==> config.mk <==
export PLATFORM = asap7
export DESIGN_NAME = vga_frame_streamer
export DESIGN_NICKNAME = d
export VERILOG_FILES = /design/src/rtl/vga_pkg.sv /design/src/rtl/sync_delay_line.sv /design/src/rtl/vga_frame_streamer.sv
export SDC_FILE = /design/constraint.sdc
export NUM_CORES = 1
export LEC_CHECK = 0
export ABC_AREA = 1
export BUFFER_PORTS_ARGS = -buffer_cell BUFx4_ASAP7_75t_R
export CORE_UTILIZATION = 57
export CORNER = BC
export DETAILED_ROUTE_END_ITERATION = 8
export PLACE_DENSITY_LB_ADDON = 0.1
export SYNTH_ARGS = -nofsm -noshare
export SYNTH_HDL_FRONTEND = slang
export SYNTH_SLANG_ARGS = --single-unit
==> constraint.sdc <==
# times in ps, capacitances in fF
create_clock -name clk -period 250 [get_ports clk]
set_input_delay 62.5 -clock clk [delete_from_list [all_inputs] [get_ports clk]]
set_output_delay 62.5 -clock clk [all_outputs]
set_load 1 [all_outputs]
==> src/rtl/vga_pkg.sv <==
`default_nettype none
// ============================================================================
// Module      : vga_pkg
// Description : Shared constants for the VGA frame streamer: default visible
//               geometry, frame size, address width and FSM state encoding.
// Revision    : 1.0 - initial release
// ============================================================================
package vga_pkg;

    localparam int H_ACTIVE     = 640;
    localparam int V_ACTIVE     = 480;
    localparam int FRAME_PIXELS = H_ACTIVE * V_ACTIVE;   // 307200

    localparam int ADDR_W       = 19;
    localparam int STATE_W      = 2;

    // Streamer FSM encoding
    localparam logic [STATE_W-1:0] c_ST_IDLE   = 2'd0;  // waiting for first frame sync
    localparam logic [STATE_W-1:0] c_ST_ARMED  = 2'd1;  // synced, no pixel seen yet
    localparam logic [STATE_W-1:0] c_ST_ACTIVE = 2'd2;  // frame in progress

    // Frame sync is the overlap of the two active-low sync pulses.
    function automatic logic is_frame_sync(input logic hs, input logic vs);
        return ~hs & ~vs;
    endfunction

endpackage : vga_pkg
`default_nettype wire

==> src/rtl/sync_delay_line.sv <==
`default_nettype none
// ============================================================================
// Module      : sync_delay_line
// Description : Fixed-depth shift register used to align sync/blank signals
//               with the pixel data pipeline.
// Ports       : clk  - clock
//               rst  - synchronous active-high reset, loads RESET_VAL
//               i_d  - input word
//               o_q  - input word delayed by DEPTH cycles
// Revision    : 1.0 - initial release
// ============================================================================
module sync_delay_line #(
    parameter int                WIDTH     = 3,
    parameter int                DEPTH     = 3,
    parameter logic [WIDTH-1:0]  RESET_VAL = '0
) (
    input  logic             clk,
    input  logic             rst,
    input  logic [WIDTH-1:0] i_d,
    output logic [WIDTH-1:0] o_q
);

    logic [WIDTH-1:0] r_stage [DEPTH];

    always_ff @(posedge clk) begin
        if (rst) begin
            for (int i = 0; i < DEPTH; i++) begin
                r_stage[i] <= RESET_VAL;
            end
        end else begin
            r_stage[0] <= i_d;
            for (int i = 1; i < DEPTH; i++) begin
                r_stage[i] <= r_stage[i-1];
            end
        end
    end

    assign o_q = r_stage[DEPTH-1];

endmodule : sync_delay_line
`default_nettype wire

==> src/rtl/vga_frame_streamer.sv <==
`default_nettype none
// ============================================================================
// Module      : vga_frame_streamer
// Description : Generates background-memory pixel addresses from the VGA
//               sync/blank timing, tracks frame completeness, and drives the
//               DAC colour and delayed sync outputs aligned to the pixel
//               data returned PIPE_LAT cycles after each address.
// Ports       : clk, rst          - pixel clock, sync active-high reset
//               hs, vs, blank_n   - timing from the sync generator
//               bgr_in            - overlaid pixel {B,G,R}
//               addr              - background memory pixel address
//               vga_r/g/b         - DAC colour (zero while blanked)
//               vga_hs/vs/blank_n - timing delayed by PIPE_LAT+1
//               frame_done        - one-cycle pulse when a frame closes
//               frame_count       - completed frames (saturating)
//               frame_error       - last closed frame had wrong pixel count
// Revision    : 1.0 - initial release
// ============================================================================
module vga_frame_streamer #(
    parameter int H_ACTIVE = vga_pkg::H_ACTIVE,
    parameter int V_ACTIVE = vga_pkg::V_ACTIVE,
    parameter int PIPE_LAT = 2
) (
    input  logic        clk,
    input  logic        rst,
    input  logic        hs,
    input  logic        vs,
    input  logic        blank_n,
    input  logic [23:0] bgr_in,
    output logic [18:0] addr,
    output logic [7:0]  vga_r,
    output logic [7:0]  vga_g,
    output logic [7:0]  vga_b,
    output logic        vga_hs,
    output logic        vga_vs,
    output logic        vga_blank_n,
    output logic        frame_done,
    output logic [15:0] frame_count,
    output logic        frame_error
);

    import vga_pkg::*;

    localparam int                c_FRAME_PIXELS = H_ACTIVE * V_ACTIVE;
    localparam logic [ADDR_W-1:0] c_FRAME_CNT    = ADDR_W'(c_FRAME_PIXELS);
    localparam logic [ADDR_W-1:0] c_LAST_ADDR    = ADDR_W'(c_FRAME_PIXELS - 1);
    localparam int                c_DELAY        = PIPE_LAT + 1;

    // ------------------------------------------------------------------
    // Address generation and frame accounting
    // ------------------------------------------------------------------
    logic [STATE_W-1:0] r_state;
    logic [ADDR_W-1:0]  r_addr;
    logic [ADDR_W-1:0]  r_pixel_cnt;
    logic               r_overlong;
    logic               r_frame_done;
    logic [15:0]        r_frame_count;
    logic               r_frame_error;

    logic w_frame_sync;
    logic w_addr_last;
    logic w_cnt_sat;
    logic w_cnt_full;

    assign w_frame_sync = is_frame_sync(hs, vs);
    assign w_addr_last  = (r_addr == c_LAST_ADDR);
    assign w_cnt_sat    = &r_pixel_cnt;
    // A visible pixel arriving once a whole frame has been counted is extra.
    assign w_cnt_full   = (r_pixel_cnt >= c_FRAME_CNT);

    always_ff @(posedge clk) begin
        if (rst) begin
            r_state       <= c_ST_IDLE;
            r_addr        <= '0;
            r_pixel_cnt   <= '0;
            r_overlong    <= 1'b0;
            r_frame_done  <= 1'b0;
            r_frame_count <= '0;
            r_frame_error <= 1'b0;
        end else begin
            r_frame_done <= 1'b0;
            case (r_state)
                c_ST_IDLE: begin
                    r_addr <= '0;
                    if (w_frame_sync) begin
                        r_state <= c_ST_ARMED;
                    end
                end

                c_ST_ARMED, c_ST_ACTIVE: begin
                    // Sync wins over a coincident visible pixel.
                    if (w_frame_sync) begin
                        r_addr  <= '0;
                        r_state <= c_ST_ARMED;
                        // Only a frame that saw pixels closes; a held sync
                        // falls into ARMED after its first cycle.
                        if (r_state == c_ST_ACTIVE) begin
                            r_frame_done  <= 1'b1;
                            r_frame_error <= (r_pixel_cnt != c_FRAME_CNT) || r_overlong;
                            if (r_frame_count != 16'hFFFF) begin
                                r_frame_count <= r_frame_count + 16'd1;
                            end
                            r_pixel_cnt <= '0;
                            r_overlong  <= 1'b0;
                        end
                    end else if (blank_n) begin
                        r_state <= c_ST_ACTIVE;
                        r_addr  <= w_addr_last ? '0 : r_addr + 19'd1;
                        if (w_cnt_full) begin
                            r_overlong <= 1'b1;
                        end
                        if (!w_cnt_sat) begin
                            r_pixel_cnt <= r_pixel_cnt + 19'd1;
                        end
                    end
                end

                default: begin
                    r_state <= c_ST_IDLE;
                    r_addr  <= '0;
                end
            endcase
        end
    end

    assign addr        = r_addr;
    assign frame_done  = r_frame_done;
    assign frame_count = r_frame_count;
    assign frame_error = r_frame_error;

    // ------------------------------------------------------------------
    // Video path: timing delayed to meet the returning pixel data
    // ------------------------------------------------------------------
    logic [2:0]  w_sync_dly;
    logic [23:0] r_bgr;

    sync_delay_line #(
        .WIDTH     (3),
        .DEPTH     (c_DELAY),
        .RESET_VAL (3'b110)
    ) u_sync_delay (
        .clk (clk),
        .rst (rst),
        .i_d ({hs, vs, blank_n}),
        .o_q (w_sync_dly)
    );

    always_ff @(posedge clk) begin
        if (rst) begin
            r_bgr <= '0;
        end else begin
            r_bgr <= bgr_in;
        end
    end

    assign vga_hs      = w_sync_dly[2];
    assign vga_vs      = w_sync_dly[1];
    assign vga_blank_n = w_sync_dly[0];

    assign vga_b = w_sync_dly[0] ? r_bgr[23:16] : 8'h00;
    assign vga_g = w_sync_dly[0] ? r_bgr[15:8]  : 8'h00;
    assign vga_r = w_sync_dly[0] ? r_bgr[7:0]   : 8'h00;

endmodule : vga_frame_streamer
`default_nettype wire

==> results of run 1 <==
==> state kept, by name (all words and copies together), names as in the netlist <==
name	flops
addr	19
frame_count	16
frame_done	1
frame_error	1
r_bgr	24
r_overlong	1
r_pixel_cnt	19
r_state	2
u_sync_delay.r_stage	9
==> metrics by stage <==
| stage | instances | power [mW] | setup WS [ps] | util (%) | instance area (um^2) |
|---|---|---|---|---|---|
| after global placement | 756 | 0.674 | 21.0 | 67.6 | 84.9 |
| final | 772 | 1.03 | 17.2 | 69.5 | 87.3 |
| after CTS | 772 | 1.04 | 21.0 | 69.5 | 87.3 |
| after floorplan | 589 | 0.650 | 43.3 | - | 73.7 |
| after global routing | 772 | 1.06 | 13.5 | 69.5 | 87.3 |
| after detailed placement | 756 | 0.674 | 15.6 | 67.6 | 84.9 |
==> report_power, final <==
| part | internal (mW) | switching, mW | leakage (nW) | total [mW] |
|---|---|---|---|---|
| registers | 0.559 | 0.00642 | 14.8 | 0.566 |
| clock network | 0.160 | 0.220 | 1.64 | 0.381 |
| logic | 0.0389 | 0.0473 | 38.6 | 0.0862 |
| total | 0.758 | 0.274 | 55.0 | 1.03 |
==> Yosys cell counts <==
library cell	n	area share, %
NAND3x1	15	3.3
NOR3x2	1	0.40
DFFHQNx1	92	36
INVx4	1	0.12
BUFx2	16	1.6
NOR2x2	7	1.4
INVx1	74	4.4
NAND2x1	92	11
NAND3x2	2	0.79
OR2x2	3	0.36
OR4x1	3	0.42
AND5x1	1	0.16
OAI21x1	13	2.1
AND3x1	12	1.4
OA21x2	15	2.1
AND2x2	37	4.4
AOI211x1	3	0.71
AOI21x1	42	6.6
AND3x2	1	0.14
BUFx12f	1	0.36
NOR2x1	100	12
BUFx6f	2	0.40
AO31x2	1	0.32
BUFx3	3	0.36
NOR3x1	5	1.1
AO21x1	9	1.1
INVx2	3	0.24
NAND2x2	12	2.4
AND4x1	7	0.97
OA211x2	2	0.32
XOR2x2	14	3.0
==> worst paths after layout <==
check | to | slack, ps | depth (start not counted)
hold / removal | r_bgr[21] | 27 | 2
setup reg to reg | r_pixel_cnt[14] | 17 | 9
hold reg to reg | u_sync_delay.r_stage[0][8] | 31 | 1
setup / recovery | r_pixel_cnt[14] | 17 | 9
==> cell families after synthesis <==
| group | share of synthesized area, % |
|---|---|
| buf+inv | 7.44 |
| simple gates | 39.9 |
| compound gates | 13.2 |
| flops | 36.4 |
| xor+xnor | 3.05 |
==> layout make-up <==
class | instances | area share, %
multi-input cells | 397 | 47.4
flip-flops and latches | 92 | 30.7
repair buffers | 107 | 12.3
inverters | 78 | 4.01
well taps | 82 | 2.74
clock buffers | 10 | 1.55
clock inverters | 6 | 1.19
==> cells in the final DEF (no fill, tap or decap), types with 5 or more instances in the layout <==
cell	instances
NOR2x2	7
AOI21x1	42
NOR2x1	100
DFFHQNx1	92
AND2x2	37
NAND2x1	92
XOR2x2	14
NAND3x1	15
OAI21x1	13
BUFx3	14
BUFx4	101
AND3x1	12
AND4x1	7
INVx1	74
AO21x1	9
NOR3x1	5
NAND2x2	12
OA21x2	15
==> per-layer routing <==
layer,global-route usage (%),vias up
M7,0,-
M2,20.6,2503
M3,17.3,223
M6,0,0
M4,2.21,60
M1,-,2009
M5,3.52,0
==> flow_metrics.env, run 1 <==
export IMPL_crit_type="reg -> reg"
export IMPL_status="completed"
export IMPL_crit_required_ps=290
export IMPL_r2r_start="r_pixel_cnt[2]"
export IMPL_path_clk_slew_ps=23
export IMPL_fin_crit_ps=233
export IMPL_drive_gt1_share_pct=32.2
export IMPL_detail_route_iter0_violations=48
export IMPL_power_leakage_nw=55.0
export IMPL_critPathBufInv=1
export IMPL_grt_pass1_wl_um=2090
export IMPL_crit_path_end_kind="flop"
export IMPL_highest_signal_layer="M5"
export IMPL_worst_clock_skew_ps=4.21
export IMPL_io_pins=93
export IMPL_cts_sinks=92
export IMPL_drc=0
export IMPL_grt_pass1_vias=4729
export IMPL_critical_path_max_fanout=13
export IMPL_cts_resized=0
export IMPL_slew_violations=0
export IMPL_grt_max_degree=29
export IMPL_path_delay_family="simple AND/OR/NAND/NOR gates"
export IMPL_holdBufCountCts=0
export IMPL_grt_use_total_pct=8.88
export IMPL_wl_m2_um=507
export IMPL_finalWirelength_um=1240
export IMPL_seq_area_frac_synth_pct=36.4
export IMPL_die_w_um=13.4
export IMPL_fmax_mhz=4300
export IMPL_synth_area_um2=73.7
export IMPL_crit_path_top_delay_cell="DFFHQNx1"
export IMPL_grt_remaining_overflow=0
export IMPL_clk_latency_ps=50
export IMPL_synth_seq_cells=92
export IMPL_cts_buffers_inserted=9
export IMPL_rsz0062_at_grt="no"
export IMPL_syn_nets=618
export IMPL_vias_per_cell=6.21
export IMPL_rows=41
export IMPL_finalHoldViolCount=0
export IMPL_final_period_utilization_pct=93.1
export IMPL_cts_setup_buffers=0
export IMPL_nFillCells=645
export IMPL_synth_warnings=2
export IMPL_dr_wl_m3_um=584
export IMPL_avgSynthCellArea_um2=0.125
export IMPL_yosys_cell_types_count=31
export IMPL_vdd_drop_max_v=0.00523
export IMPL_whs_ps=27.5
export IMPL_hold_start="bgr_in[21]"
export IMPL_multi_input_area_um2=41.4
export IMPL_fp_dieArea_um2=179
export IMPL_port_buffers=92
export IMPL_fin_setup_tns_ps=0
export IMPL_postSynthCellCount=589
export IMPL_root_buffer="BUFx4"
export IMPL_power_density_nw_per_um2=11800
export IMPL_startpoint_type="flop"
export IMPL_cp_slowest_stage_delay_ps=52
export IMPL_slew_headroom_pct=65.3
export IMPL_finalSetupViolations=0
export IMPL_min_path_type="in -> reg"
export IMPL_worst_slew_pin_slew_ps=111
export IMPL_clk_path_buf_depth=2
export IMPL_place_gp_congestion=0.534
export IMPL_post_drt_wl_per_cell_um=1.61
export IMPL_firstDrtPassIters=2
export IMPL_crit_start="r_pixel_cnt[2]"
export IMPL_area_growth_pct=18.4
export IMPL_fp_dieH_um=13.4
export IMPL_vias=4795
export IMPL_core_area_um2=126
export IMPL_maxCapViolCount=0
export IMPL_ant_nets=0
export IMPL_antenna_cells=0
export IMPL_h_tree_depth=3
export IMPL_ff_latch_area_um2=26.8
export IMPL_path_cells="NOR2x1 -> NAND2x2 -> NOR2x2 -> NAND3x2 -> OAI21x1 -> BUFx3 -> NOR2x1 -> NAND2x1 -> NAND2x1"
export IMPL_start_util_pct=58.7
export IMPL_fin_nets=714
export IMPL_cp_arrival_ps=273
export IMPL_cts_tree="built"
export IMPL_dr_wl_m4_um=96
export IMPL_dpl_hpwl_um=973
Power figures use the tool's default switching activity.
==> run 2: changes to the inputs <==
- CORE_UTILIZATION: 57 -> 52
- PLACE_DENSITY: default -> 0.78
- PLACE_DENSITY_LB_ADDON: 0.1 -> default
- clock period: 250 -> 210 ps (I/O delays scaled with it)
==> run 2 against run 1 <==
Against the previous run:
- first-iteration DRC count rose by 90%
- non-clock buffer count is 26 higher
- die area rose by 8.1%
- core utilization shrank 4.4 points
- cell count grew 3.9%
- clock power rose by 25%
- combinational power rose by 29%
- sequential power rose by 19%
- via count grew 2.4%
- worst setup slack worse by 13 ps
==> flow_metrics.env, run 2 (synthesis gave the netlist of run 1 again) <==
export IMPL_status="completed"
export IMPL_crit_path_end_kind="primary output"
export IMPL_core_area_um2=138
export IMPL_crit_type="reg -> out"
export IMPL_post_drt_wl_per_cell_um=1.66
export IMPL_ff_latch_area_um2=26.8
export IMPL_slew_headroom_pct=83.2
export IMPL_final_common_cell="BUFx4"
export IMPL_fmax_mhz=4870
export IMPL_rows=43
export IMPL_antenna_cells=0
export IMPL_rsz0062_at_grt="no"
export IMPL_area_growth_pct=21.9
export IMPL_critPathBufInv=2
export IMPL_path_clk_slew_ps=21
export IMPL_top_register="r_bgr"
export IMPL_slew_violations=0
export IMPL_finalWirelength_um=1330
export IMPL_path_cells="BUFx10 -> NOR2x1 -> BUFx4"
export IMPL_clk_latency_ps=49
export IMPL_finalSetupViolations=0
export IMPL_maxCapViolCount=0
export IMPL_grt_busiest_layer="M2"
export IMPL_grt_pass1_wl_um=2190
export IMPL_nFillCells=734
export IMPL_vdd_drop_max_v=0.00630
export IMPL_cts_buffers_inserted=9
export IMPL_grt_remaining_overflow=0
export IMPL_m3_usage_pct=17.0
export IMPL_cts_sinks=92
export IMPL_crit_required_ps=158
export IMPL_worst_clock_skew_ps=3.12
export IMPL_use_m2_pct=19.9
export IMPL_drc=0
export IMPL_io_pins=93
export IMPL_grt_pass1_vias=4824
export IMPL_power_leakage_nw=59.4
export IMPL_detail_route_iter0_violations=91
export IMPL_vias=4911
export IMPL_start_util_pct=53.4
export IMPL_wl_m2_um=551
export IMPL_fp_dieArea_um2=193
export IMPL_holdBufCountCts=0
export IMPL_fin_nets=740
export IMPL_dr_wl_m3_um=635
export IMPL_crit_path_top_delay_cell="DFFHQNx1"
export IMPL_cts_tree="built"
export IMPL_fin_setup_tns_ps=0
export IMPL_grt_use_total_pct=8.66
export IMPL_fp_dieH_um=13.9
export IMPL_dr_wl_m4_um=99
export IMPL_layout_common_cells="BUFx4 (101), NOR2x1 (100), NAND2x1 (92), DFFHQNx1 (92), INVx1 (74)"
export IMPL_vias_per_cell=6.12
export IMPL_min_path_type="in -> reg"
export IMPL_worst_slew_pin_slew_ps=53.7
export IMPL_grtUsagem4_pct=2.32
export IMPL_fin_crit_ps=205
export IMPL_grt_max_degree=42
export IMPL_power_density_nw_per_um2=14000
export IMPL_firstDrtPassIters=3
export IMPL_critical_path_max_fanout=25
export IMPL_largest_reg_flops=24
export IMPL_cp_slowest_stage_delay_ps=41
export IMPL_cp_arrival_ps=153
export IMPL_h_tree_depth=3
export IMPL_drive_gt1_share_pct=34.6
export IMPL_place_gp_congestion=0.565
export IMPL_finalHoldViolCount=0
export IMPL_final_period_utilization_pct=97.8
export IMPL_port_buffers=92
export IMPL_multi_input_area_um2=41.4
export IMPL_die_w_um=13.9
export IMPL_whs_ps=18.7
export IMPL_clk_path_buf_depth=2
export IMPL_dpl_hpwl_um=1070
export IMPL_startpoint_type="flop"
export IMPL_path_delay_family="buffers and inverters"
export IMPL_root_buffer="BUFx4"
export IMPL_ant_nets=0
## run 2: cell count changes in the layout (fill, tap and decap cells not counted), moves of 2 or more
cell	before	now
BUFx3	14	33
BUFx6f	1	7
BUFx2	0	3
BUFx12	0	2
CKINVDCx5p33	2	0
## run 2: layer usage
| metal | share of wire [%] | vias to the layer above |
|---|---|---|
| M5 | 3.2 | 0 |
| M6 | 0 | 0 |
| M2 | 41 | 2592 |
| M1 | - | 2061 |
| M4 | 7.4 | 49 |
| M7 | 0 | - |
| M3 | 48 | 209 |
## run 2: layout make-up
class / count / area share [%]
tap: 86 / 2.79
clock buffer: 15 / 2.27
timing repair buffer: 133 / 15.0
inverter: 78 / 3.89
multi-input combinational: 397 / 46.1
clock inverter: 1 / 0.114
sequential: 92 / 29.8
## run 2: final timing paths
kind / start / end / slack (ps) / depth (start not counted)
hold reg to reg: u_sync_delay.r_stage[0][4] / u_sync_delay.r_stage[0][7] / 29 / 1
hold / removal: bgr_in[2] / r_bgr[2] / 19 / 2
setup / recovery: u_sync_delay.r_stage[0][6] / vga_r[2] / 5 / 3
setup reg to reg: frame_count[0] / frame_count[5] / 12 / 8
## run 2: what timing repair did
item / 4_1_cts / 5_1_grt
resized for setup: 3 / 2
setup buffers: 0 / 0
endpoints found under the setup margin: 25 / 22
## run 2: where the power goes
group	switching, mW	internal, mW
combinational	0.0585	0.0527
clock	0.226	0.252
sequential	0.00723	0.666
## run 2: stage by stage
stage | std cells | power (mW) | instance area [um^2] | utilization [%] | setup WS, ps
detailed placement | 786 | 0.811 | 87.6 | 63.5 | 5.96
global route | 802 | 1.29 | 89.9 | 65.2 | 0.0121
global placement | 786 | 0.809 | 87.6 | 63.5 | 8.10
finish | 802 | 1.26 | 89.9 | 65.2 | 4.70
CTS | 802 | 1.27 | 89.8 | 65.1 | 0.296
floorplan | 589 | 0.774 | 73.7 | - | 6.32
==> run 3: changes to the inputs <==
- PLACE_DENSITY: 0.78 -> 0.9
==> run 3 against run 2 <==
Against the previous run:
- worst hold slack barely moved
- fmax increased by 1.3%
- global-route usage hardly changed
- cell area is 1.2% higher
- sequential power about the same
- routed wire length up 1.8%
- clock-buffer cell count decreased by 1
- core utilization grew 0.78 points
- register-to-register slack worse by 3 ps
- via count increased by 2.8%
- cell count grew 1.9%
- highest routed layer unchanged
==> flow_metrics.env, run 3 (synthesis gave the netlist of run 1 again) <==
export IMPL_largest_reg_flops=24
export IMPL_path_delay_family="flip-flops"
export IMPL_path_clk_slew_ps=20
export IMPL_critPathBufInv=2
export IMPL_fmax_mhz=4930
export IMPL_detail_route_iter0_violations=81
export IMPL_vdd_drop_max_v=0.00698
export IMPL_preCtsSetupSlack_ps=-0.627
export IMPL_cts_buffers_inserted=9
export IMPL_finalHoldViolCount=0
export IMPL_fin_crit_ps=203
export IMPL_startpoint_type="flop"
export IMPL_slew_violations=0
export IMPL_crit_start="u_sync_delay.r_stage[0][6]"
export IMPL_placed_area_um2=87.2
export IMPL_cts_tree="built"
export IMPL_crit_required_ps=158
export IMPL_final_core_util_pct=66.0
export IMPL_cp_arrival_ps=150
export IMPL_r2r_start="r_pixel_cnt[1]"
export IMPL_status="completed"
export IMPL_min_path_type="in -> reg"
export IMPL_antenna_cells=0
export IMPL_post_drt_wl_per_cell_um=1.66
export IMPL_finalWirelength_um=1350
export IMPL_core_area_um2=138
export IMPL_area_growth_pct=23.4
export IMPL_worst_clock_skew_ps=4.43
export IMPL_place_gp_congestion=0.559
export IMPL_power_leakage_nw=61.0
export IMPL_layout_common_cells="BUFx4 (101), NOR2x1 (100), NAND2x1 (92), DFFHQNx1 (92), INVx1 (74)"
export IMPL_maxCapViolCount=0
export IMPL_vias_per_cell=6.18
export IMPL_io_pins=93
export IMPL_fin_area_um2=91.0
export IMPL_rows=43
export IMPL_critical_path_max_fanout=13
export IMPL_top_register="r_bgr"
export IMPL_crit_path_top_delay_cell="DFFHQNx1"
export IMPL_rsz0062_at_grt="no"
export IMPL_grt_pass1_vias=5057
export IMPL_cts_sinks=92
export IMPL_grt_max_degree=34
export IMPL_port_buffers=92
export IMPL_worst_slew_pin_slew_ps=56.9
export IMPL_fin_nets=755
export IMPL_grt_use_total_pct=8.65
export IMPL_hold_start="bgr_in[10]"
export IMPL_nFillCells=651
export IMPL_clk_latency_ps=50
export IMPL_dpl_hpwl_um=1060
export IMPL_finalSetupViolations=0
export IMPL_final_period_utilization_pct=96.5
export IMPL_slew_headroom_pct=82.2
export IMPL_start_util_pct=53.4
export IMPL_final_common_cell="BUFx4"
export IMPL_cp_slowest_stage_delay_ps=46
export IMPL_firstDrtPassIters=4
export IMPL_h_tree_depth=3
export IMPL_fp_dieH_um=13.9
export IMPL_clk_path_buf_depth=2
export IMPL_crit_type="reg -> out"
export IMPL_crit_path_end_kind="primary output"
export IMPL_path_cells="BUFx10 -> NOR2x1 -> BUFx4"
export IMPL_power_density_nw_per_um2=13400
export IMPL_die_w_um=13.9
export IMPL_root_buffer="BUFx4"
export IMPL_vias=5047
export IMPL_drc=0
export IMPL_fp_dieArea_um2=193
export IMPL_ant_nets=0
export IMPL_grt_remaining_overflow=0
export IMPL_setup_ws_ps=7.36
export IMPL_drive_gt1_share_pct=36.0
export IMPL_grt_pass1_wl_um=2210
-- run 3: cell types whose count changed in the layout (fill, tap and decap cells not counted), sizes merged --
cell	previous run	this run
INV	79	80
BUF	148	162
-- run 3: metrics by stage --
stage / hold WS, ps / cells / TNS, ps / power (mW)
6_report: 18.7 / 817 / 0 / 1.22
5_1_grt: 14.9 / 817 / 0 / 1.25
4_1_cts: 17.8 / 798 / 0 / 1.21
3_5_place_dp: 31.1 / 782 / -1.14 / 0.806
3_3_place_gp: 30.5 / 782 / 0 / 0.805
2_1_floorplan: 30.4 / 589 / 0 / 0.774
-- run 3: final timing paths --
| check | slack (ps) | to | cells after the start |
|---|---|---|---|
| worst min-delay path | 19 | r_bgr[10] | 2 |
| worst min register to register | 29 | u_sync_delay.r_stage[0][4] | 1 |
| worst max-delay path | 7 | vga_r[1] | 3 |
| worst max register to register | 9 | r_pixel_cnt[8] | 9 |
-- run 3: cell type report --
cell class / count / area (um^2) / share of cell area, %
clock buffers: 14 / 1.69 / 1.86
clock inverters: 2 / 0.175 / 0.192
repair buffers: 148 / 14.8 / 16.3
well taps: 86 / 2.51 / 2.76
multi-input cells: 397 / 41.4 / 45.5
flip-flops and latches: 92 / 26.8 / 29.5
inverters: 78 / 3.51 / 3.86
-- run 3: what timing repair did --
| item | 4_1_cts | 5_1_grt |
|---|---|---|
| setup endpoints to repair | 25 | 33 |
| setup buffers | 0 | 18 |
| hold buffers | 0 | 0 |
| cloned | 0 | 1 |
| resized for setup | 3 | 4 |
| pin swaps | 0 | 0 |
-- run 3: where the power goes --
part | switching, mW | total, mW | internal [mW] | leakage, nW
clock | 0.225 | 0.426 | 0.201 | 1.49
combinational | 0.0606 | 0.121 | 0.0604 | 44.6
sequential | 0.00723 | 0.674 | 0.666 | 14.8
total | 0.292 | 1.22 | 0.928 | 61.0
-- run 3: per-layer routing --
layer  vias up  GRT usage [%]  routed length [um]
M5           0           2.53                  40
M6           0              0                   0
M7           -              0                   0
M2        2664           18.1                 483
M1        2091              -                   -
M3         240           18.4                 708
M4          52           3.00                 120
